File: src/rtl/add_sub_pipe_pkg.sv
// Shared definitions for the pipelined adder/subtractor: chunk sizing,
// saturation constant builders and parameter legality check.
package add_sub_pipe_pkg;

   localparam int unsigned MAX_WIDTH = 256;

   function automatic int unsigned chunk_width(input int unsigned width, input int unsigned stages);
      return width / stages;
   endfunction

   function automatic bit width_ok(input int unsigned width, input int unsigned stages);
      return (stages != 0) && (width >= stages) && (width <= MAX_WIDTH) && ((width % stages) == 0);
   endfunction

   // Largest positive signed value of the given width (0 then all ones).
   function automatic logic [MAX_WIDTH-1:0] sat_pos(input int unsigned width);
      return (MAX_WIDTH'(1) << (width - 1)) - MAX_WIDTH'(1);
   endfunction

   // Most negative signed value of the given width (1 then all zeros).
   function automatic logic [MAX_WIDTH-1:0] sat_neg(input int unsigned width);
      return MAX_WIDTH'(1) << (width - 1);
   endfunction

endpackage

File: src/rtl/add_sub_chunk.sv
// Combinational CHUNK-bit ripple-carry adder; one instance per pipeline stage.
module add_sub_chunk
   import add_sub_pipe_pkg::*;
#(
   parameter int unsigned CHUNK = 8
) (
   input  logic [CHUNK-1:0] a,
   input  logic [CHUNK-1:0] b,
   input  logic             cin,
   output logic [CHUNK-1:0] s,
   output logic             cout
);

   logic c;

   always_comb begin
      s = '0;
      c = cin;
      for (int unsigned i = 0; i < CHUNK; i++) begin
         s[i] = a[i] ^ b[i] ^ c;
         c    = (a[i] & b[i]) | (c & (a[i] ^ b[i]));
      end
      cout = c;
   end

endmodule

File: src/rtl/add_sub_pipe.sv
// Pipelined signed/unsigned adder-subtractor: one CHUNK-bit slice per stage,
// carry registered between slices, saturation and N/Z/V flags at the output.
module add_sub_pipe
   import add_sub_pipe_pkg::*;
#(
   parameter int unsigned WIDTH  = 16,
   parameter int unsigned STAGES = 2
) (
   input  logic             clk,
   input  logic             rst,
   input  logic             In_valid,
   output logic             In_ready,
   input  logic [WIDTH-1:0] A,
   input  logic [WIDTH-1:0] B,
   input  logic             Sub,
   input  logic             Sat,
   output logic             Out_valid,
   input  logic             Out_ready,
   output logic [WIDTH-1:0] Sum,
   output logic             Cout,
   output logic             V,
   output logic             N,
   output logic             Z
);

   localparam int unsigned CHUNK = chunk_width(WIDTH, STAGES);
   localparam int unsigned LAST  = STAGES - 1;
   localparam logic [WIDTH-1:0] SAT_POS = WIDTH'(sat_pos(WIDTH));
   localparam logic [WIDTH-1:0] SAT_NEG = WIDTH'(sat_neg(WIDTH));

   if (!width_ok(WIDTH, STAGES)) begin : g_param_check
      $error("add_sub_pipe: WIDTH must be a nonzero multiple of STAGES");
   end

   logic stall;

   assign stall    = Out_valid && !Out_ready;
   assign In_ready = !stall;

   // Stage k sees only the operand bits from chunk k upward plus the sum bits
   // already produced, so every register is exactly as wide as it needs to be.
   for (genvar k = 0; k < STAGES; k++) begin : g_stage
      localparam int unsigned LO = k * CHUNK;
      localparam int unsigned UW = WIDTH - LO;

      logic              v_i;
      logic              sat_i;
      logic              c_i;
      logic [UW-1:0]     a_i;
      logic [UW-1:0]     bx_i;
      logic [CHUNK-1:0]  sum_c;
      logic              cout_c;
      logic [LO+CHUNK-1:0] s_n;

      if (k == 0) begin : g_first
         assign v_i   = In_valid;
         assign sat_i = Sat;
         assign c_i   = Sub;
         assign a_i   = A;
         assign bx_i  = B ^ {WIDTH{Sub}};
         assign s_n   = sum_c;
      end else begin : g_next
         assign v_i   = g_stage[k-1].g_reg.v_q;
         assign sat_i = g_stage[k-1].g_reg.sat_q;
         assign c_i   = g_stage[k-1].g_reg.c_q;
         assign a_i   = g_stage[k-1].g_reg.a_q;
         assign bx_i  = g_stage[k-1].g_reg.bx_q;
         assign s_n   = {sum_c, g_stage[k-1].g_reg.s_q};
      end

      add_sub_chunk #(.CHUNK(CHUNK)) u_chunk (
         .a    (a_i[CHUNK-1:0]),
         .b    (bx_i[CHUNK-1:0]),
         .cin  (c_i),
         .s    (sum_c),
         .cout (cout_c)
      );

      if (k < LAST) begin : g_reg
         localparam int unsigned RW = UW - CHUNK;

         logic                v_q;
         logic                sat_q;
         logic                c_q;
         logic [RW-1:0]       a_q;
         logic [RW-1:0]       bx_q;
         logic [LO+CHUNK-1:0] s_q;

         always_ff @(posedge clk or posedge rst) begin
            if (rst) begin
               {v_q, sat_q, c_q, a_q, bx_q, s_q} <= '0;
            end else if (!stall) begin
               v_q   <= v_i;
               sat_q <= sat_i;
               c_q   <= cout_c;
               a_q   <= a_i[UW-1:CHUNK];
               bx_q  <= bx_i[UW-1:CHUNK];
               s_q   <= s_n;
            end
         end
      end
   end

   logic [WIDTH-1:0] raw;
   logic [WIDTH-1:0] res;
   logic             a_msb;
   logic             b_msb;
   logic             ovf;

   assign raw   = g_stage[LAST].s_n;
   assign a_msb = g_stage[LAST].a_i[CHUNK-1];
   assign b_msb = g_stage[LAST].bx_i[CHUNK-1];

   always_comb begin
      ovf = (a_msb == b_msb) && (raw[WIDTH-1] != a_msb);
      res = raw;
      if (g_stage[LAST].sat_i && ovf) begin
         res = a_msb ? SAT_NEG : SAT_POS;
      end
   end

   // Result fields only load on a valid slot, so Sum keeps the last result
   // while bubbles pass through.
   always_ff @(posedge clk or posedge rst) begin
      if (rst) begin
         {Out_valid, Sum, Cout, V, N, Z} <= '0;
      end else if (!stall) begin
         Out_valid <= g_stage[LAST].v_i;
         if (g_stage[LAST].v_i) begin
            Sum  <= res;
            Cout <= g_stage[LAST].cout_c;
            V    <= ovf;
            N    <= res[WIDTH-1];
            Z    <= (res == '0);
         end
      end
   end

endmodule

File: config.mk
export PLATFORM = asap7
export DESIGN_NAME = add_sub_pipe
export DESIGN_NICKNAME = d
export VERILOG_FILES = /design/src/rtl/add_sub_pipe_pkg.sv /design/src/rtl/add_sub_chunk.sv /design/src/rtl/add_sub_pipe.sv
export SDC_FILE = /design/constraint.sdc
export NUM_CORES = 1
export LEC_CHECK = 0
export BUFFER_PORTS_ARGS = -buffer_cell BUFx2_ASAP7_75t_R
export CAP_MARGIN = 10
export CORE_MARGIN = 1.2
export CORE_UTILIZATION = 30
export CORNER = TC
export CTS_BUF_LIST = BUFx4_ASAP7_75t_R BUFx8_ASAP7_75t_R
export DETAILED_ROUTE_END_ITERATION = 6
export GPL_ROUTABILITY_DRIVEN = 1
export PLACE_DENSITY = 0.51
export SKIP_CTS_REPAIR_TIMING = 1
export SLEW_MARGIN = 20
export SYNTH_ARGS = -nofsm -noshare
export SYNTH_HDL_FRONTEND = slang
export SYNTH_HIERARCHICAL = 1
export SYNTH_MINIMUM_KEEP_SIZE = 0
export SYNTH_SLANG_ARGS = --single-unit
File: constraint.sdc
# times in ps, capacitances in fF
create_clock -name clk -period 680 [get_ports clk]
set_input_delay 34 -clock clk [delete_from_list [all_inputs] [get_ports clk]]
set_output_delay 34 -clock clk [all_outputs]
set_load 2 [all_outputs]
File: asap7_excerpts/config.mk
# Some lines of asap7/config.mk
# A value set with ?= is a default, which the design's own settings replace.
export DONT_USE_CELLS          = *x1p*_ASAP7* *xp*_ASAP7*
export DONT_USE_CELLS          += SDF* ICG*
export MIN_ROUTING_LAYER       ?= M2
export MIN_CLK_ROUTING_LAYER   ?= M4
export MAX_ROUTING_LAYER       ?= M7
File: asap7_excerpts/tech.lef
# Some lines of asap7/lef/asap7_tech_1x_201209.lef
LAYER M2
  TYPE ROUTING ;
  DIRECTION HORIZONTAL ;
  WIDTH 0.018 ;
  PITCH 0.045 0.036 ;
END M2
LAYER M3
  TYPE ROUTING ;
  DIRECTION VERTICAL ;
  PITCH 0.036 ;
  WIDTH 0.018 ;
END M3
LAYER M4
  TYPE ROUTING ;
  DIRECTION HORIZONTAL ;
  PITCH 0.048 ;
  WIDTH 0.024 ;
END M4
LAYER M5
  TYPE ROUTING ;
  DIRECTION VERTICAL ;
  PITCH 0.048 ;
  WIDTH 0.024 ;
END M5
LAYER M6
  TYPE ROUTING ;
  DIRECTION HORIZONTAL ;
  PITCH 0.064 ;
  WIDTH 0.032 ;
END M6
LAYER M7
  TYPE ROUTING ;
  DIRECTION VERTICAL ;
  PITCH 0.064 ;
  WIDTH 0.032 ;
  TYPE ROUTING ;
  DIRECTION VERTICAL ;
END M7
# Some lines of asap7/lef/asap7sc7p5t_28_R_1x_220121a.lef
SITE asap7sc7p5t
  CLASS CORE ;
  SIZE 0.054 BY 0.270 ;
END asap7sc7p5t
File: asap7_excerpts/setRC.tcl
# Some lines of asap7/setRC.tcl
# kohm/um and fF/um, for estimates until the routed wires are extracted.
set_layer_rc -layer M2 -resistance 4.62311E-02 -capacitance 1.84542E-01
set_layer_rc -layer M3 -resistance 3.63251E-02 -capacitance 1.53955E-01
set_layer_rc -layer M4 -resistance 2.03083E-02 -capacitance 1.89434E-01
set_layer_rc -layer M5 -resistance 1.93005E-02 -capacitance 1.71593E-01
set_layer_rc -layer M6 -resistance 1.18619E-02 -capacitance 1.76146E-01
set_layer_rc -layer M7 -resistance 1.25311E-02 -capacitance 1.47030E-01
set_wire_rc -signal -resistance 3.23151E-02 -capacitance 1.73323E-01
set_wire_rc -clock -resistance 5.13971E-02 -capacitance 1.44549E-01
File: asap7_excerpts/cells.lib
/* Parts of the Liberty data used for synthesis and timing (excerpt, values as in the source). It
   holds, for a selection of cell families, the type with the most total area after synthesis (run
   1). Some cells of the worst setup path after layout (run 1) are included. Some of that path's
   arcs have their delay table, with only the index points near the path's slews and loads. Of an
   arc's conditions, only those that set its delay on the path are kept. All files have the units
   and conditions of the first. Everything else is left out. */
/* asap7/lib/NLDM/asap7sc7p5t_AO_RVT_TT_nldm_211120.lib.gz */
library (asap7sc7p5t_AO_RVT_TT_nldm_211120) {
  delay_model : table_lookup;
  capacitive_load_unit (1,ff);
  leakage_power_unit : "1pW";
  time_unit : "1ps";
  voltage_unit : "1V";
  nom_temperature : 25;
  nom_voltage : 0.7;
  operating_conditions (PVT_0P7V_25C) {
    process : 1;
    temperature : 25;
    voltage : 0.7;
  }
  lu_table_template (delay_template_7x7_x1) {
    variable_1 : input_net_transition;
    variable_2 : total_output_net_capacitance;
  }
  cell (AO21x1_ASAP7_75t_R) {
    area : 0.08748;
    leakage_power () {
      value : 121.333;
    }
    pin (Y) {
      direction : output;
      function : "(A1 * A2) + (B)";
      max_capacitance : 46.08;
    }
    pin (A1) {
      direction : input;
      capacitance : 0.556025;
    }
    pin (A2) {
      direction : input;
      capacitance : 0.57002;
    }
    pin (B) {
      direction : input;
      capacitance : 0.570737;
    }
  }
  cell (AOI21x1_ASAP7_75t_R) {
    area : 0.11664;
    pin (Y) {
      direction : output;
      function : "(!A1 * !B) + (!A2 * !B)";
      max_capacitance : 23.04;
      timing () {
        related_pin : "B";
        timing_sense : negative_unate;
        timing_type : combinational;
        when : "(A1 * !A2)";
        cell_rise (delay_template_7x7_x1) {
          index_1 ("5, 10, 20");
          index_2 ("0.36, 0.72");
          values ( \
            "8.80199, 10.2761", \
            "10.3047, 11.7541", \
            "13.0771, 14.8806" \
          );
        }
      }
    }
    pin (A1) {
      direction : input;
      capacitance : 1.11252;
    }
    pin (A2) {
      direction : input;
      capacitance : 0.963289;
    }
    pin (B) {
      direction : input;
      capacitance : 1.13437;
    }
  }
}
/* asap7/lib/NLDM/asap7sc7p5t_INVBUF_RVT_TT_nldm_220122.lib.gz */
library (asap7sc7p5t_INVBUF_RVT_TT_nldm_211120) {
  lu_table_template (delay_template_7x7_x1) {
    variable_1 : input_net_transition;
    variable_2 : total_output_net_capacitance;
  }
  cell (INVx3_ASAP7_75t_R) {
    area : 0.0729;
    leakage_power () {
      value : 153.476;
    }
    pin (Y) {
      direction : output;
      function : "!A";
      max_capacitance : 92.16;
      timing () {
        related_pin : "A";
        timing_sense : negative_unate;
        timing_type : combinational;
        cell_fall (delay_template_7x7_x1) {
          index_1 ("40, 80");
          index_2 ("1.44, 2.88, 5.76");
          values ( \
            "10.9016, 14.5221, 19.9901", \
            "14.0775, 19.1248, 26.7309" \
          );
        }
      }
    }
    pin (A) {
      direction : input;
      capacitance : 1.76686;
    }
  }
}
/* asap7/lib/NLDM/asap7sc7p5t_OA_RVT_TT_nldm_211120.lib.gz */
library (asap7sc7p5t_OA_RVT_TT_nldm_211120) {
  lu_table_template (delay_template_7x7_x1) {
    variable_1 : input_net_transition;
    variable_2 : total_output_net_capacitance;
  }
  cell (OA211x2_ASAP7_75t_R) {
    area : 0.11664;
    pin (Y) {
      direction : output;
      function : "(A1 * B * C) + (A2 * B * C)";
      max_capacitance : 92.16;
      timing () {
        related_pin : "B";
        timing_sense : positive_unate;
        timing_type : combinational;
        when : "(A1 * A2 * C)";
        cell_fall (delay_template_7x7_x1) {
          index_1 ("10, 20, 40");
          index_2 ("1.44, 2.88");
          values ( \
            "36.8354, 40.8781", \
            "40.1358, 44.159", \
            "47.7278, 51.6978" \
          );
        }
      }
    }
    pin (A1) {
      direction : input;
      capacitance : 0.488092;
    }
    pin (A2) {
      direction : input;
      capacitance : 0.516908;
    }
    pin (B) {
      direction : input;
      capacitance : 0.393812;
    }
    pin (C) {
      direction : input;
      capacitance : 0.404454;
    }
  }
}
/* asap7/lib/NLDM/asap7sc7p5t_SEQ_RVT_TT_nldm_220123.lib */
library (asap7sc7p5t_SEQ_RVT_TT_nldm_220123) {
  lu_table_template (delay_template_7x7) {
    variable_1 : input_net_transition;
    variable_2 : total_output_net_capacitance;
  }
  cell (DFFASRHQNx1_ASAP7_75t_R) {
    area : 0.37908;
    leakage_power () {
      value : 288.555;
    }
    pin (QN) {
      direction : output;
      function : "IQN";
      max_capacitance : 46.08;
      timing () {
        related_pin : "CLK";
        timing_sense : non_unate;
        timing_type : rising_edge;
        cell_rise (delay_template_7x7) {
          index_1 ("20, 40");
          index_2 ("0.72, 1.44, 2.88");
          values ( \
            "56.3661, 61.5683, 70.0939", \
            "61.9452, 67.1315, 75.668" \
          );
        }
      }
    }
    pin (CLK) {
      direction : input;
      capacitance : 0.462899;
    }
    pin (D) {
      direction : input;
      capacitance : 0.561679;
    }
    pin (RESETN) {
      direction : input;
      capacitance : 0.73979;
    }
    pin (SETN) {
      direction : input;
      capacitance : 1.07945;
    }
    ff (IQN,IQNN) {
      clear : "!SETN";
      clocked_on : "CLK";
      next_state : "!D";
      preset : "!RESETN";
    }
  }
}
/* asap7/lib/NLDM/asap7sc7p5t_SIMPLE_RVT_TT_nldm_211120.lib.gz */
library (asap7sc7p5t_SIMPLE_RVT_TT_nldm_211120) {
  lu_table_template (delay_template_7x7_x1) {
    variable_1 : input_net_transition;
    variable_2 : total_output_net_capacitance;
  }
  cell (FAx1_ASAP7_75t_R) {
    area : 0.20412;
    leakage_power () {
      value : 212.189;
    }
    pin (CON) {
      direction : output;
      function : "(!A * !B) + (!A * !CI) + (!B * !CI)";
      max_capacitance : 46.08;
    }
    pin (SN) {
      direction : output;
      function : "(A * B * !CI) + (A * !B * CI) + (!A * B * CI) + (!A * !B * !CI)";
      max_capacitance : 46.08;
      timing () {
        related_pin : "CI";
        timing_sense : positive_unate;
        timing_type : combinational;
        when : "(!A * B)";
        cell_fall (delay_template_7x7_x1) {
          index_1 ("10, 20");
          index_2 ("1.44, 2.88");
          values ( \
            "51.8179, 79.0035", \
            "54.6979, 82.2491" \
          );
        }
      }
    }
    pin (A) {
      direction : input;
      capacitance : 1.82696;
    }
    pin (B) {
      direction : input;
      capacitance : 1.99671;
    }
    pin (CI) {
      direction : input;
      capacitance : 1.49446;
    }
  }
  cell (OR4x1_ASAP7_75t_R) {
    area : 0.10206;
    pin (Y) {
      direction : output;
      function : "(A) + (B) + (C) + (D)";
      max_capacitance : 46.08;
      timing () {
        related_pin : "D";
        timing_sense : positive_unate;
        timing_type : combinational;
        cell_fall (delay_template_7x7_x1) {
          index_1 ("10, 20");
          index_2 ("2.88, 5.76");
          values ( \
            "48.3407, 59.393", \
            "50.2253, 61.2706" \
          );
        }
      }
    }
    pin (A) {
      direction : input;
      capacitance : 0.596175;
    }
    pin (B) {
      direction : input;
      capacitance : 0.551855;
    }
    pin (C) {
      direction : input;
      capacitance : 0.547777;
    }
    pin (D) {
      direction : input;
      capacitance : 0.567232;
    }
  }
  cell (XOR2x2_ASAP7_75t_R) {
    area : 0.16038;
    leakage_power () {
      value : 239.295;
    }
    pin (Y) {
      direction : output;
      function : "(A * !B) + (!A * B)";
      max_capacitance : 92.16;
    }
    pin (A) {
      direction : input;
      capacitance : 0.920837;
    }
    pin (B) {
      direction : input;
      capacitance : 0.972031;
    }
  }
}
Cells and area after synthesis (run 1), for the excerpt's cell types.
Instances and area: DFFASRHQNx1 (count 47, area of all instances 17.817 sq um); AO21x1 (count 38, area of all instances 3.324 sq um); FAx1 (count 16, area of all instances 3.266 sq um); XOR2x2 (count 16, area of all instances 2.566 sq um); INVx3 (count 32, area of all instances 2.333 sq um); AOI21x1 (count 10, area of all instances 1.166 sq um); OA211x2 (count 8, area of all instances 0.933 sq um); OR4x1 (count 1, area of all instances 0.102 sq um); types not in the excerpt (18) (count 117, area of all instances 8.850 sq um); all cells (count 285, area of all instances 40.357 sq um).

Worst setup path after layout (run 1), arc by arc. Extracted parasitics: loads include the wires, and delays are computed at the effective capacitance, not at the whole load.

Kind: register -> register. Clock arrival at the launching flip-flop: 56.7 ps.

Arc by arc: DFFASRHQNx1 (timing arc CLK->QN, edge in and out rise->rise, wire delay to the input 0.0 ps, input slew 25.0 ps, load capacitance 0.64 fF, arc delay 57.2 ps); INVx1 (timing arc A->Y, edge in and out rise->fall, wire delay to the input 0.0 ps, input slew 17.8 ps, load capacitance 2.84 fF, arc delay 17.4 ps); FAx1 (timing arc B->CON, edge in and out fall->rise, wire delay to the input 0.2 ps, input slew 23.2 ps, load capacitance 1.95 fF, arc delay 36.0 ps); INVx3 (timing arc A->Y, edge in and out rise->fall, wire delay to the input 0.2 ps, input slew 53.0 ps, load capacitance 1.54 fF, arc delay 12.2 ps); FAx1 (timing arc CI->CON, edge in and out fall->rise, wire delay to the input 0.1 ps, input slew 13.8 ps, load capacitance 1.82 fF, arc delay 30.0 ps); INVx3 (timing arc A->Y, edge in and out rise->fall, wire delay to the input 0.1 ps, input slew 51.1 ps, load capacitance 1.61 fF, arc delay 12.2 ps); FAx1 (timing arc CI->CON, edge in and out fall->rise, wire delay to the input 0.1 ps, input slew 13.9 ps, load capacitance 1.80 fF, arc delay 29.9 ps); INVx3 (timing arc A->Y, edge in and out rise->fall, wire delay to the input 0.1 ps, input slew 50.9 ps, load capacitance 1.52 fF, arc delay 12.0 ps); FAx1 (timing arc CI->CON, edge in and out fall->rise, wire delay to the input 0.1 ps, input slew 13.5 ps, load capacitance 1.81 fF, arc delay 29.9 ps); INVx3 (timing arc A->Y, edge in and out rise->fall, wire delay to the input 0.1 ps, input slew 50.9 ps, load capacitance 1.53 fF, arc delay 12.0 ps); FAx1 (timing arc CI->CON, edge in and out fall->rise, wire delay to the input 0.1 ps, input slew 13.5 ps, load capacitance 1.80 fF, arc delay 29.8 ps); INVx3 (timing arc A->Y, edge in and out rise->fall, wire delay to the input 0.1 ps, input slew 50.6 ps, load capacitance 1.52 fF, arc delay 11.9 ps); FAx1 (timing arc CI->CON, edge in and out fall->rise, wire delay to the input 0.1 ps, input slew 13.4 ps, load capacitance 1.79 fF, arc delay 29.7 ps); INVx3 (timing arc A->Y, edge in and out rise->fall, wire delay to the input 0.1 ps, input slew 50.7 ps, load capacitance 1.52 fF, arc delay 11.9 ps); FAx1 (timing arc CI->CON, edge in and out fall->rise, wire delay to the input 0.1 ps, input slew 13.5 ps, load capacitance 1.80 fF, arc delay 29.8 ps); INVx3 (timing arc A->Y, edge in and out rise->fall, wire delay to the input 0.0 ps, input slew 50.6 ps, load capacitance 1.66 fF, arc delay 12.3 ps); FAx1 (timing arc CI->SN, edge in and out fall->fall, wire delay to the input 0.2 ps, input slew 14.0 ps, load capacitance 1.81 fF, arc delay 59.7 ps); INVx3 (timing arc A->Y, edge in and out fall->rise, wire delay to the input 0.1 ps, input slew 57.8 ps, load capacitance 3.44 fF, arc delay 21.0 ps); INVx1 (timing arc A->Y, edge in and out rise->fall, wire delay to the input 0.1 ps, input slew 24.5 ps, load capacitance 1.93 fF, arc delay 16.2 ps); OR4x1 (timing arc D->Y, edge in and out fall->fall, wire delay to the input 0.2 ps, input slew 19.0 ps, load capacitance 4.00 fF, arc delay 53.9 ps); OA211x2 (timing arc B->Y, edge in and out fall->fall, wire delay to the input 0.8 ps, input slew 38.3 ps, load capacitance 1.37 fF, arc delay 46.9 ps); AOI21x1 (timing arc B->Y, edge in and out fall->rise, wire delay to the input 0.1 ps, input slew 16.2 ps, load capacitance 0.62 fF, arc delay 13.2 ps).

Data arrival time: 644.8 ps. Data required time: 718.8 ps. Path slack: 74.0 ps.

==> results of run 1 <==
[worst max-delay path, delay by kind of cell, from the launching register on]
family,cells,cell delay (ps)
fa+ha+maj,8,275
buf+inv,10,139
compound gates,2,60
flops,1,57
simple gates,1,54
[registers in the layout (all words and copies together) (netlist names)]
register and flops:
Z 1, g_stage.g_reg.bx_q 8, Cout 1, g_stage.g_reg.sat_q 1
V 1, N 1, Out_valid 1, Sum 15
g_stage.g_reg.a_q 8, g_stage.g_reg.v_q 1, g_stage.g_reg.s_q 8, g_stage.g_reg.c_q 1
[stage by stage]
stage | power (mW) | hold WS [ps] | setup slack [ps]
finish | 0.3202 | 10.32 | 73.99
global route | 0.3352 | 7.399 | 40.66
CTS | 0.3235 | -8.209 | 69.29
detailed placement | 0.2735 | 58.50 | 71.31
global placement | 0.2724 | 58.00 | 75.65
floorplan | 0.2423 | 41.90 | 97.30
[synthesized netlist by cell type (all sizes together), types with 2 or more instances]
| cell | number |
|---|---|
| AO21 | 38 |
| AOI21 | 10 |
| AND3 | 3 |
| OA211 | 8 |
| AND2 | 18 |
| AOI211 | 7 |
| OA21 | 2 |
| AND4 | 3 |
| XOR2 | 16 |
| NOR2 | 11 |
| DFFASRHQN | 47 |
| NAND2 | 2 |
| OR3 | 3 |
| INV | 80 |
| BUF | 15 |
| FA | 16 |
[logic make-up (layout without fill, tap and decap cells)]
logic type,count (synthesis),after routing,synth area share [%]
compound gates,66,66,17.27
fa+ha+maj,16,16,8.092
buf+inv,95,158,14.09
simple gates,44,44,9.935
other cells,1,47,0.1084
xor+xnor,16,16,6.358
flops,47,47,44.15
[metal layers]
layer | vias up | wire length (um) | GRT usage (%) | share of wire, %
M4 | 37 | 55 | 1.822 | 7.7
M6 | 0 | 0 | 0 | 0
M7 | - | 0 | 0 | 0
M3 | 107 | 323 | 9.074 | 45
M5 | 0 | 40 | 1.968 | 5.6
M2 | 1320 | 295 | 10.39 | 41
M1 | 996 | - | - | -
[cell type report]
cell class,count,area [um^2]
Tap cell,84,2.449
Timing Repair Buffer,70,5.118
Fill cell,705,81.36
Sequential cell,47,17.82
Clock buffer,8,0.9623
Tie cell,47,2.056
Inverter,80,4.476
Multi-Input combinational cell,142,16.81
[worst paths after layout]
| check | to | start | depth (start not counted) | slack (ps) |
|---|---|---|---|---|
| worst max register to register | Sum[12] | g_stage[0].g_reg.bx_q[0] | 21 | 74 |
| max in group asynchronous | Sum[7] | rst | 2 | 617 |
| worst max-delay path | Sum[12] | g_stage[0].g_reg.bx_q[0] | 21 | 74 |
| min in group asynchronous | g_stage[0].g_reg.a_q[6] | rst | 2 | 23 |
| worst min-delay path | g_stage[0].g_reg.a_q[3] | A[11] | 3 | 10 |
| worst min register to register | Sum[12] | Sum[12] | 1 | 57 |
[power breakdown]
part,switching [mW],internal (mW)
logic,0.0802,0.0659
registers,0.0160,0.107
clock network,0.0250,0.0257
total,0.121,0.199
==> flow_metrics.env, run 1 <==
export IMPL_fin_nets=447
export IMPL_gr_total_overflow=0
export IMPL_placedCellCount=460
export IMPL_synth_cell_types=26
export IMPL_synth_largest_area_cell="DFFASRHQNx1"
export IMPL_finalCritPeriodShare_pct=89.12
export IMPL_fp_dieH_um=14.00
export IMPL_syn_inst=285
export IMPL_synth_seq_area_share_pct=44.15
export IMPL_antenna_cells=0
export IMPL_status="complete, no violations"
export IMPL_clock_skew_ps=3.160
export IMPL_critical_path_max_stage_delay_ps=60
export IMPL_via_count=2460
export IMPL_slowest_stage="FAx1"
export IMPL_finalNonFillerCells=478
export IMPL_rows=42
export IMPL_drive_gt1_share_pct=40.10
export IMPL_clock_latency_ps=57
export IMPL_area_growth_pct=23.12
export IMPL_clockBufferDepth=2
export IMPL_firstDrtPassIters=4
export IMPL_syn_area_um2=40.36
export IMPL_maxCapViolations=0
export IMPL_grt_usage_pct=4.727
export IMPL_cts_tree="built"
export IMPL_critPathMaxFanout=8
export IMPL_rsz0062_at_grt="false"
export IMPL_critPathRequiredTime_ps=719
export IMPL_synthTopCellsByArea="DFFASRHQNx1, AO21x1, FAx1"
export IMPL_ir_worst_vdd_uv=1236
export IMPL_p_per_area_nw_per_um2=6443
export IMPL_final_hold_violation_count=0
export IMPL_utilization_pct=37.92
export IMPL_avgRoutedWirePerCell_um=1.494
export IMPL_slew_headroom_pct=34.99
export IMPL_drtIter0Drc=114
export IMPL_core_um2=131.0
export IMPL_syn_area_per_cell_um2=0.1416
export IMPL_fmax_ghz=1.650
export IMPL_start_util_pct=30.80
export IMPL_htreeDepth=2
export IMPL_place_area_um2=48.00
export IMPL_crit_type="flop to flop"
export IMPL_cts_buffers=5
export IMPL_clockRootBuffer="BUFx4"
export IMPL_path_cells="INVx1 -> FAx1 -> INVx3 -> FAx1 -> INVx3 -> FAx1 -> INVx3 -> FAx1 -> INVx3 -> FAx1 -> INVx3 -> FAx1 -> INVx3 -> FAx1 -> INVx3 -> FAx1 -> INVx3 -> INVx1 -> OR4x1 -> OA211x2 -> AOI21x1"
export IMPL_cp_start_kind="flop"
export IMPL_arrival_ps=645
export IMPL_routed_wl_um=714
export IMPL_setup_viol=0
export IMPL_grt_pass1_wl_um=1186
export IMPL_mostFrequentLayoutCell="BUFx2"
export IMPL_cp_end_kind="flop"
export IMPL_hpwl_um=572.6
export IMPL_period_needed_ps=606.0
export IMPL_grt_max_degree=48
export IMPL_path_clk_slew_ps=25
export IMPL_cts_sinks=47
export IMPL_yosys_register_bits=47
export IMPL_synth_top_area_share_pct=44.15
export IMPL_fin_tns_setup_ps=0
export IMPL_port_buffers=59
export IMPL_grt_pass1_vias=2457
export IMPL_layout_common_cells="BUFx2, DFFASRHQNx1, TIEHIx1, INVx1, AO21x1"
export IMPL_ys_flop_type="DFFASRHQNx1"
export IMPL_place_gp_congestion=0.5468
export IMPL_antenna_left=0
export IMPL_die_w_um=14.00
export IMPL_drc_errors=0
export IMPL_hold_path_class="input pin to flop"
export IMPL_via_per_inst=5.146
export IMPL_async_flop_share_pct=100.0
export IMPL_fin_area_um2=49.69
export IMPL_fp_dieArea_um2=195.9
export IMPL_slew_violations=0
export IMPL_io_pins=60
export IMPL_yosys_warnings=34
export IMPL_p_leak_nw=29.99
export IMPL_tightestPinTransition_ps=208.0
Power figures use the tool's default switching activity.
==> run 2: changes to the inputs <==
--- a/config.mk
+++ b/config.mk
@@ -18,6 +18,4 @@
 export SLEW_MARGIN = 20
 export SYNTH_ARGS = -nofsm -noshare
 export SYNTH_HDL_FRONTEND = slang
-export SYNTH_HIERARCHICAL = 1
-export SYNTH_MINIMUM_KEEP_SIZE = 0
 export SYNTH_SLANG_ARGS = --single-unit
==> flow_metrics.env, run 2 <==
export IMPL_status="complete, no violations"
export IMPL_clockBufferDepth=2
export IMPL_via_count=2454
export IMPL_utilization_pct=38.18
export IMPL_cts_tree="built"
export IMPL_reg2reg_depth=17
export IMPL_grt_util_m3_pct=8.377
export IMPL_syn_area_per_cell_um2=0.1515
export IMPL_antenna_cells=0
export IMPL_synth_cell_types=31
export IMPL_netSwitchingFraction_pct=36.11
export IMPL_seq_power_share_pct=42.0
export IMPL_grt_max_degree=48
export IMPL_fmax_ghz=1.705
export IMPL_clockRootBuffer="BUFx4"
export IMPL_area_growth_pct=23.47
export IMPL_r2r_slack_ps=94
export IMPL_port_buffers=59
export IMPL_p_leak_nw=28.03
export IMPL_p_switching_uw=106.7
export IMPL_clkPwrFrac_pct=17.1
export IMPL_ys_flop_type="DFFASRHQNx1"
export IMPL_critPathMaxFanout=5
export IMPL_hold_path_class="input pin to flop"
export IMPL_arrival_ps=625
export IMPL_cts_buffers=5
export IMPL_slowest_stage="DFFASRHQNx1"
export IMPL_reg2reg_to="Z"
export IMPL_synth_commonest_cells="DFFASRHQNx1, INVx1, AO21x1"
export IMPL_final_hold_violation_count=0
export IMPL_period_needed_ps=586.4
export IMPL_routed_wl_um=720
export IMPL_fp_dieArea_um2=189.0
export IMPL_core_um2=124.9
export IMPL_whs_endpoint="g_stage[0].g_reg.s_q[5]"
export IMPL_rsz0062_at_grt="false"
export IMPL_regMostFlops="Sum"
export IMPL_setup_viol=0
export IMPL_hpwl_um=570.6
export IMPL_via_per_inst=5.515
export IMPL_yosys_area_share_simple_pct=11.06
export IMPL_htreeDepth=2
export IMPL_fin_ws_ps=93.56
export IMPL_yosys_warnings=1
export IMPL_start_util_pct=30.93
export IMPL_grt_usage_pct=4.737
export IMPL_crit_type="flop to flop"
export IMPL_synth_largest_area_cell="DFFASRHQNx1"
export IMPL_cp_end_kind="flop"
export IMPL_synth_seq_area_share_pct=46.11
export IMPL_reg2reg_from="g_stage[0].g_reg.a_q[0]"
export IMPL_tightestPinTransition_ps=203.3
export IMPL_fin_nets=415
export IMPL_slew_headroom_pct=36.48
export IMPL_drc_errors=0
export IMPL_startpoint="g_stage[0].g_reg.a_q[0]"
export IMPL_yosysMostFrequentCell="DFFASRHQNx1"
export IMPL_synthTopCellsByArea="DFFASRHQNx1, FAx1, AO21x1"
export IMPL_synth_compound_area_share_pct=19.28
export IMPL_synth_comb_area_leader="compound AO/OA/AOI/OAI gates"
export IMPL_rows=41
export IMPL_drtIter0Drc=76
export IMPL_cp_common_cell="FAx1"
export IMPL_grt_pass1_vias=2310
export IMPL_maxCapViolations=0
export IMPL_fp_dieH_um=13.75
export IMPL_path_clk_slew_ps=25
export IMPL_ir_worst_vdd_uv=2927
export IMPL_syn_inst=255
export IMPL_largest_reg_flops=16
export IMPL_slew_violations=0
export IMPL_layout_common_cells="BUFx2, DFFASRHQNx1, TIEHIx1, INVx1, AO21x1"
export IMPL_place_area_um2=46.01
export IMPL_synth_fa_ha_area_share_pct=7.925
export IMPL_grt_pass1_wl_um=1178
export IMPL_min_from="A[5]"
export IMPL_place_gp_congestion=0.5436
export IMPL_path_cells="FAx1 -> FAx1 -> INVx1 -> FAx1 -> INVx1 -> FAx1 -> INVx1 -> FAx1 -> INVx1 -> FAx1 -> FAx1 -> INVx2 -> FAx1 -> NOR2x1 -> AND5x1 -> AND5x1 -> AO32x1"
export IMPL_async_flop_share_pct=100.0
export IMPL_grt_busiest_layer="M2"
export IMPL_synth_top_area_share_pct=46.11
export IMPL_critical_path_max_stage_delay_ps=73
export IMPL_fin_area_um2=47.71
export IMPL_synthXorXnorAreaFrac_pct=6.642
export IMPL_firstDrtPassIters=4
export IMPL_post_place_ws_ps=94.24
export IMPL_p_per_area_nw_per_um2=6193
export IMPL_drive_gt1_share_pct=36.91
export IMPL_cp_start_kind="flop"
export IMPL_die_w_um=13.75
export IMPL_critPathRequiredTime_ps=719
export IMPL_yosys_register_bits=47
export IMPL_clock_latency_ps=57
export IMPL_m4_usage_pct=1.594
export IMPL_antenna_left=0
export IMPL_combinationalPowerShare_pct=40.9
export IMPL_fin_tns_setup_ps=0
export IMPL_gr_total_overflow=0
export IMPL_finalCritPeriodShare_pct=86.24
export IMPL_io_pins=60
export IMPL_cts_sinks=47
export IMPL_avgRoutedWirePerCell_um=1.618
export IMPL_internal_power_uw=188.7
export IMPL_grt_m2_usage_pct=11.58
export IMPL_worstHoldPathCells=3
export IMPL_clock_skew_ps=3.711
export IMPL_syn_area_um2=38.64
export IMPL_mostFrequentLayoutCell="BUFx2"
==> run 2: power by group through the flow <==
| stage | clock network, mW | logic [mW] | registers (mW) |
|---|---|---|---|
| 4_1_cts | 0.0518 | 0.122 | 0.125 |
| 2_1_floorplan | 0 | 0.0964 | 0.123 |
| 5_1_grt | 0.0536 | 0.129 | 0.126 |
| 3_3_place_gp | 0 | 0.121 | 0.127 |
| 3_5_place_dp | 0 | 0.122 | 0.127 |
| 6_report | 0.0505 | 0.121 | 0.124 |
==> run 2: stage by stage <==
step | power, mW | instances | hold WS (ps)
after floorplan | 0.2197 | 301 | 41.90
after global placement | 0.2480 | 427 | 58.34
after global routing | 0.3085 | 445 | 7.668
final | 0.2954 | 445 | 7.510
after CTS | 0.2984 | 435 | -6.713
after detailed placement | 0.2488 | 427 | 58.62
==> run 2: metal layers <==
metal  share of wire, %  routed length [um]
M7                    0                   0
M6                    0                   0
M5                  4.7                  34
M4                  7.1                  51
M3                   45                 321
M2                   43                 313
==> run 2: critical path, delay by kind of cell (launching register included) <==
family,cells,cell delay [ps]
flops,1,73
simple gates,3,99
buf+inv,5,99
fa+ha+maj,8,270
compound gates,1,25
==> run 2: how the worst max path moves through the flow <==
stage	endpoint	slack, ps	depth (start not counted)
2_1_floorplan	Z	126	17
3_3_place_gp	Z	109	17
3_5_place_dp	Z	94	17
4_1_cts	Z	91	17
5_1_grt	Z	62	17
6_report	Z	94	17
==> run 2: cell type report <==
type                            count  area (um^2)
Tap cell                           82        2.391
Fill cell                         655        77.23
Timing Repair Buffer               69        5.030
Multi-Input combinational cell    145        17.35
Inverter                           47        2.100
Clock buffer                        8       0.9623
Tie cell                           47        2.056
Sequential cell                    47        17.82
==> run 2: cells by family after synthesis <==
family | after synthesis
adder cells (fa/ha/maj) | 15
buffers and inverters | 62
XOR/XNOR | 16
flip-flops | 47
other | 1
AO/OA/AOI/OAI | 68
AND/OR/NAND/NOR | 46
==> run 3: changes to the inputs <==
--- a/config.mk
+++ b/config.mk
@@ -7,10 +7,10 @@
 export LEC_CHECK = 0
 export BUFFER_PORTS_ARGS = -buffer_cell BUFx2_ASAP7_75t_R
 export CAP_MARGIN = 10
+export CORE_ASPECT_RATIO = 0.9
 export CORE_MARGIN = 1.2
 export CORE_UTILIZATION = 30
 export CORNER = TC
-export CTS_BUF_LIST = BUFx4_ASAP7_75t_R BUFx8_ASAP7_75t_R
 export DETAILED_ROUTE_END_ITERATION = 6
 export GPL_ROUTABILITY_DRIVEN = 1
 export PLACE_DENSITY = 0.51
==> flow_metrics.env, run 3 (synthesis results as in run 2) <==
export IMPL_fmax_ghz=1.728
export IMPL_drtIter0Drc=69
export IMPL_htreeDepth=2
export IMPL_endpoint="Z"
export IMPL_clockBufferDepth=2
export IMPL_antenna_left=0
export IMPL_final_hold_violation_count=0
export IMPL_clkPwrFrac_pct=16.7
export IMPL_drc_errors=0
export IMPL_crit_type="flop to flop"
export IMPL_utilization_pct=38.02
export IMPL_antenna_cells=0
export IMPL_placedCellCount=423
export IMPL_rows=39
export IMPL_reg2reg_to="Z"
export IMPL_slew_headroom_pct=29.02
export IMPL_mostFrequentLayoutCell="BUFx2"
export IMPL_regMostFlops="Sum"
export IMPL_routed_wl_um=723
export IMPL_fp_dieArea_um2=189.1
export IMPL_startpoint="g_stage[0].g_reg.a_q[0]"
export IMPL_grt_pass1_vias=2391
export IMPL_r2r_slack_ps=101
export IMPL_port_buffers=59
export IMPL_maxCapViolations=0
export IMPL_io_pins=60
export IMPL_status="complete, no violations"
export IMPL_internal_power_uw=187.6
export IMPL_p_per_area_nw_per_um2=6189
export IMPL_critPathRequiredTime_ps=720
export IMPL_fin_ws_ps=101.3
export IMPL_slew_violations=0
export IMPL_clock_skew_ps=3.666
export IMPL_clock_latency_ps=58
export IMPL_ir_worst_vdd_uv=1165
export IMPL_layout_common_cells="BUFx2, DFFASRHQNx1, TIEHIx1, INVx1, AO21x1"
export IMPL_hold_path_class="input pin to flop"
export IMPL_drive_gt1_share_pct=36.91
export IMPL_finalNonFillerCells=441
export IMPL_place_gp_congestion=0.5364
export IMPL_cp_start_kind="flop"
export IMPL_cts_sinks=47
export IMPL_reg2reg_from="g_stage[0].g_reg.a_q[0]"
export IMPL_fp_dieH_um=13.17
export IMPL_setup_viol=0
export IMPL_via_count=2482
export IMPL_finalCritPeriodShare_pct=85.10
export IMPL_cts_buffers=5
export IMPL_cp_end_kind="flop"
export IMPL_tightestPinTransition_ps=227.1
export IMPL_reg2reg_depth=17
export IMPL_hpwl_um=558.4
export IMPL_fin_tns_setup_ps=0
export IMPL_netSwitchingFraction_pct=36.24
export IMPL_grt_usage_pct=4.805
export IMPL_combinationalPowerShare_pct=41.1
export IMPL_place_area_um2=45.90
export IMPL_p_switching_uw=106.7
export IMPL_gr_total_overflow=0
export IMPL_fin_area_um2=47.56
export IMPL_grt_max_degree=48
export IMPL_arrival_ps=618
export IMPL_path_clk_slew_ps=26
export IMPL_area_growth_pct=23.09
export IMPL_rsz0062_at_grt="false"
export IMPL_grt_pass1_wl_um=1178
export IMPL_clockRootBuffer="BUFx4"
export IMPL_core_um2=125.1
export IMPL_seq_power_share_pct=42.2
export IMPL_via_per_inst=5.628
export IMPL_p_leak_nw=27.98
export IMPL_fin_nets=415
export IMPL_cts_tree="built"
export IMPL_largest_reg_flops=16
export IMPL_start_util_pct=30.89
export IMPL_critPathMaxFanout=5
export IMPL_post_place_ws_ps=101.6
export IMPL_period_needed_ps=578.7
export IMPL_firstDrtPassIters=2
export IMPL_avgRoutedWirePerCell_um=1.639
export IMPL_die_w_um=14.36
==> run 3: changes by cell type in the layout (fill, tap and decap cells not counted) <==
cell,delta
BUFx2,+1
BUFx4,-1
==> run 3: worst min-delay path by stage <==
| stage | from | to | slack [ps] | cells past startpoint |
|---|---|---|---|---|
| after floorplan | A[9] | g_stage[0].g_reg.a_q[1] | 42 | 1 |
| after global placement | Sum[2] | Sum[2] | 58 | 1 |
| after detailed placement | Sum[3] | Sum[3] | 58 | 1 |
| after CTS | A[10] | g_stage[0].g_reg.a_q[2] | -7 | 2 |
| after global routing | A[9] | g_stage[0].g_reg.a_q[1] | 6 | 3 |
| final | A[5] | g_stage[0].g_reg.s_q[5] | 8 | 3 |
==> run 3: layer usage <==
layer	track usage (%)	wire length (um)	up-vias
M1	-	-	942
M2	11.65	330	1398
M3	8.378	314	110
M4	2.072	48	32
M5	1.638	30	0
M6	0	0	0
M7	0	0	-
==> run 3: area by class of cell <==
| cell class | instances | area [um^2] |
|---|---|---|
| timing repair buffer | 69 | 5.030 |
| clock buffer | 8 | 0.9331 |
| sequential | 47 | 17.82 |
| multi-input combinational | 145 | 17.35 |
| tie | 47 | 2.056 |
| inverter | 47 | 2.100 |
| tap | 78 | 2.274 |
| fill | 651 | 77.54 |
==> run 3: power groups by stage <==
stage	sequential (mW)	combinational [mW]	clock (mW)
3_5_place_dp	0.127	0.122	0
5_1_grt	0.126	0.129	0.0531
2_1_floorplan	0.123	0.0964	0
6_report	0.124	0.121	0.0493
4_1_cts	0.124	0.122	0.0505
3_3_place_gp	0.127	0.121	0
==> run 3: worst max-delay path, stage by stage (launching register included) <==
cell	delay, ps
DFFASRHQNx1	73
FAx1	33
FAx1	28
INVx1	18
FAx1	22
INVx1	17
FAx1	22
INVx1	17
FAx1	22
INVx1	17
FAx1	30
FAx1	42
INVx2	28
FAx1	65
NOR2x1	17
AND5x1	42
AND5x1	40
AO32x1	25
==> run 3: per-stage QoR <==
| stage | hold WS, ps | power (mW) |
|---|---|---|
| floorplan | 41.90 | 0.2197 |
| global placement | 58.11 | 0.2481 |
| detailed placement | 58.48 | 0.2486 |
| CTS | -7.324 | 0.2969 |
| global route | 6.103 | 0.3083 |
| finish | 7.551 | 0.2943 |
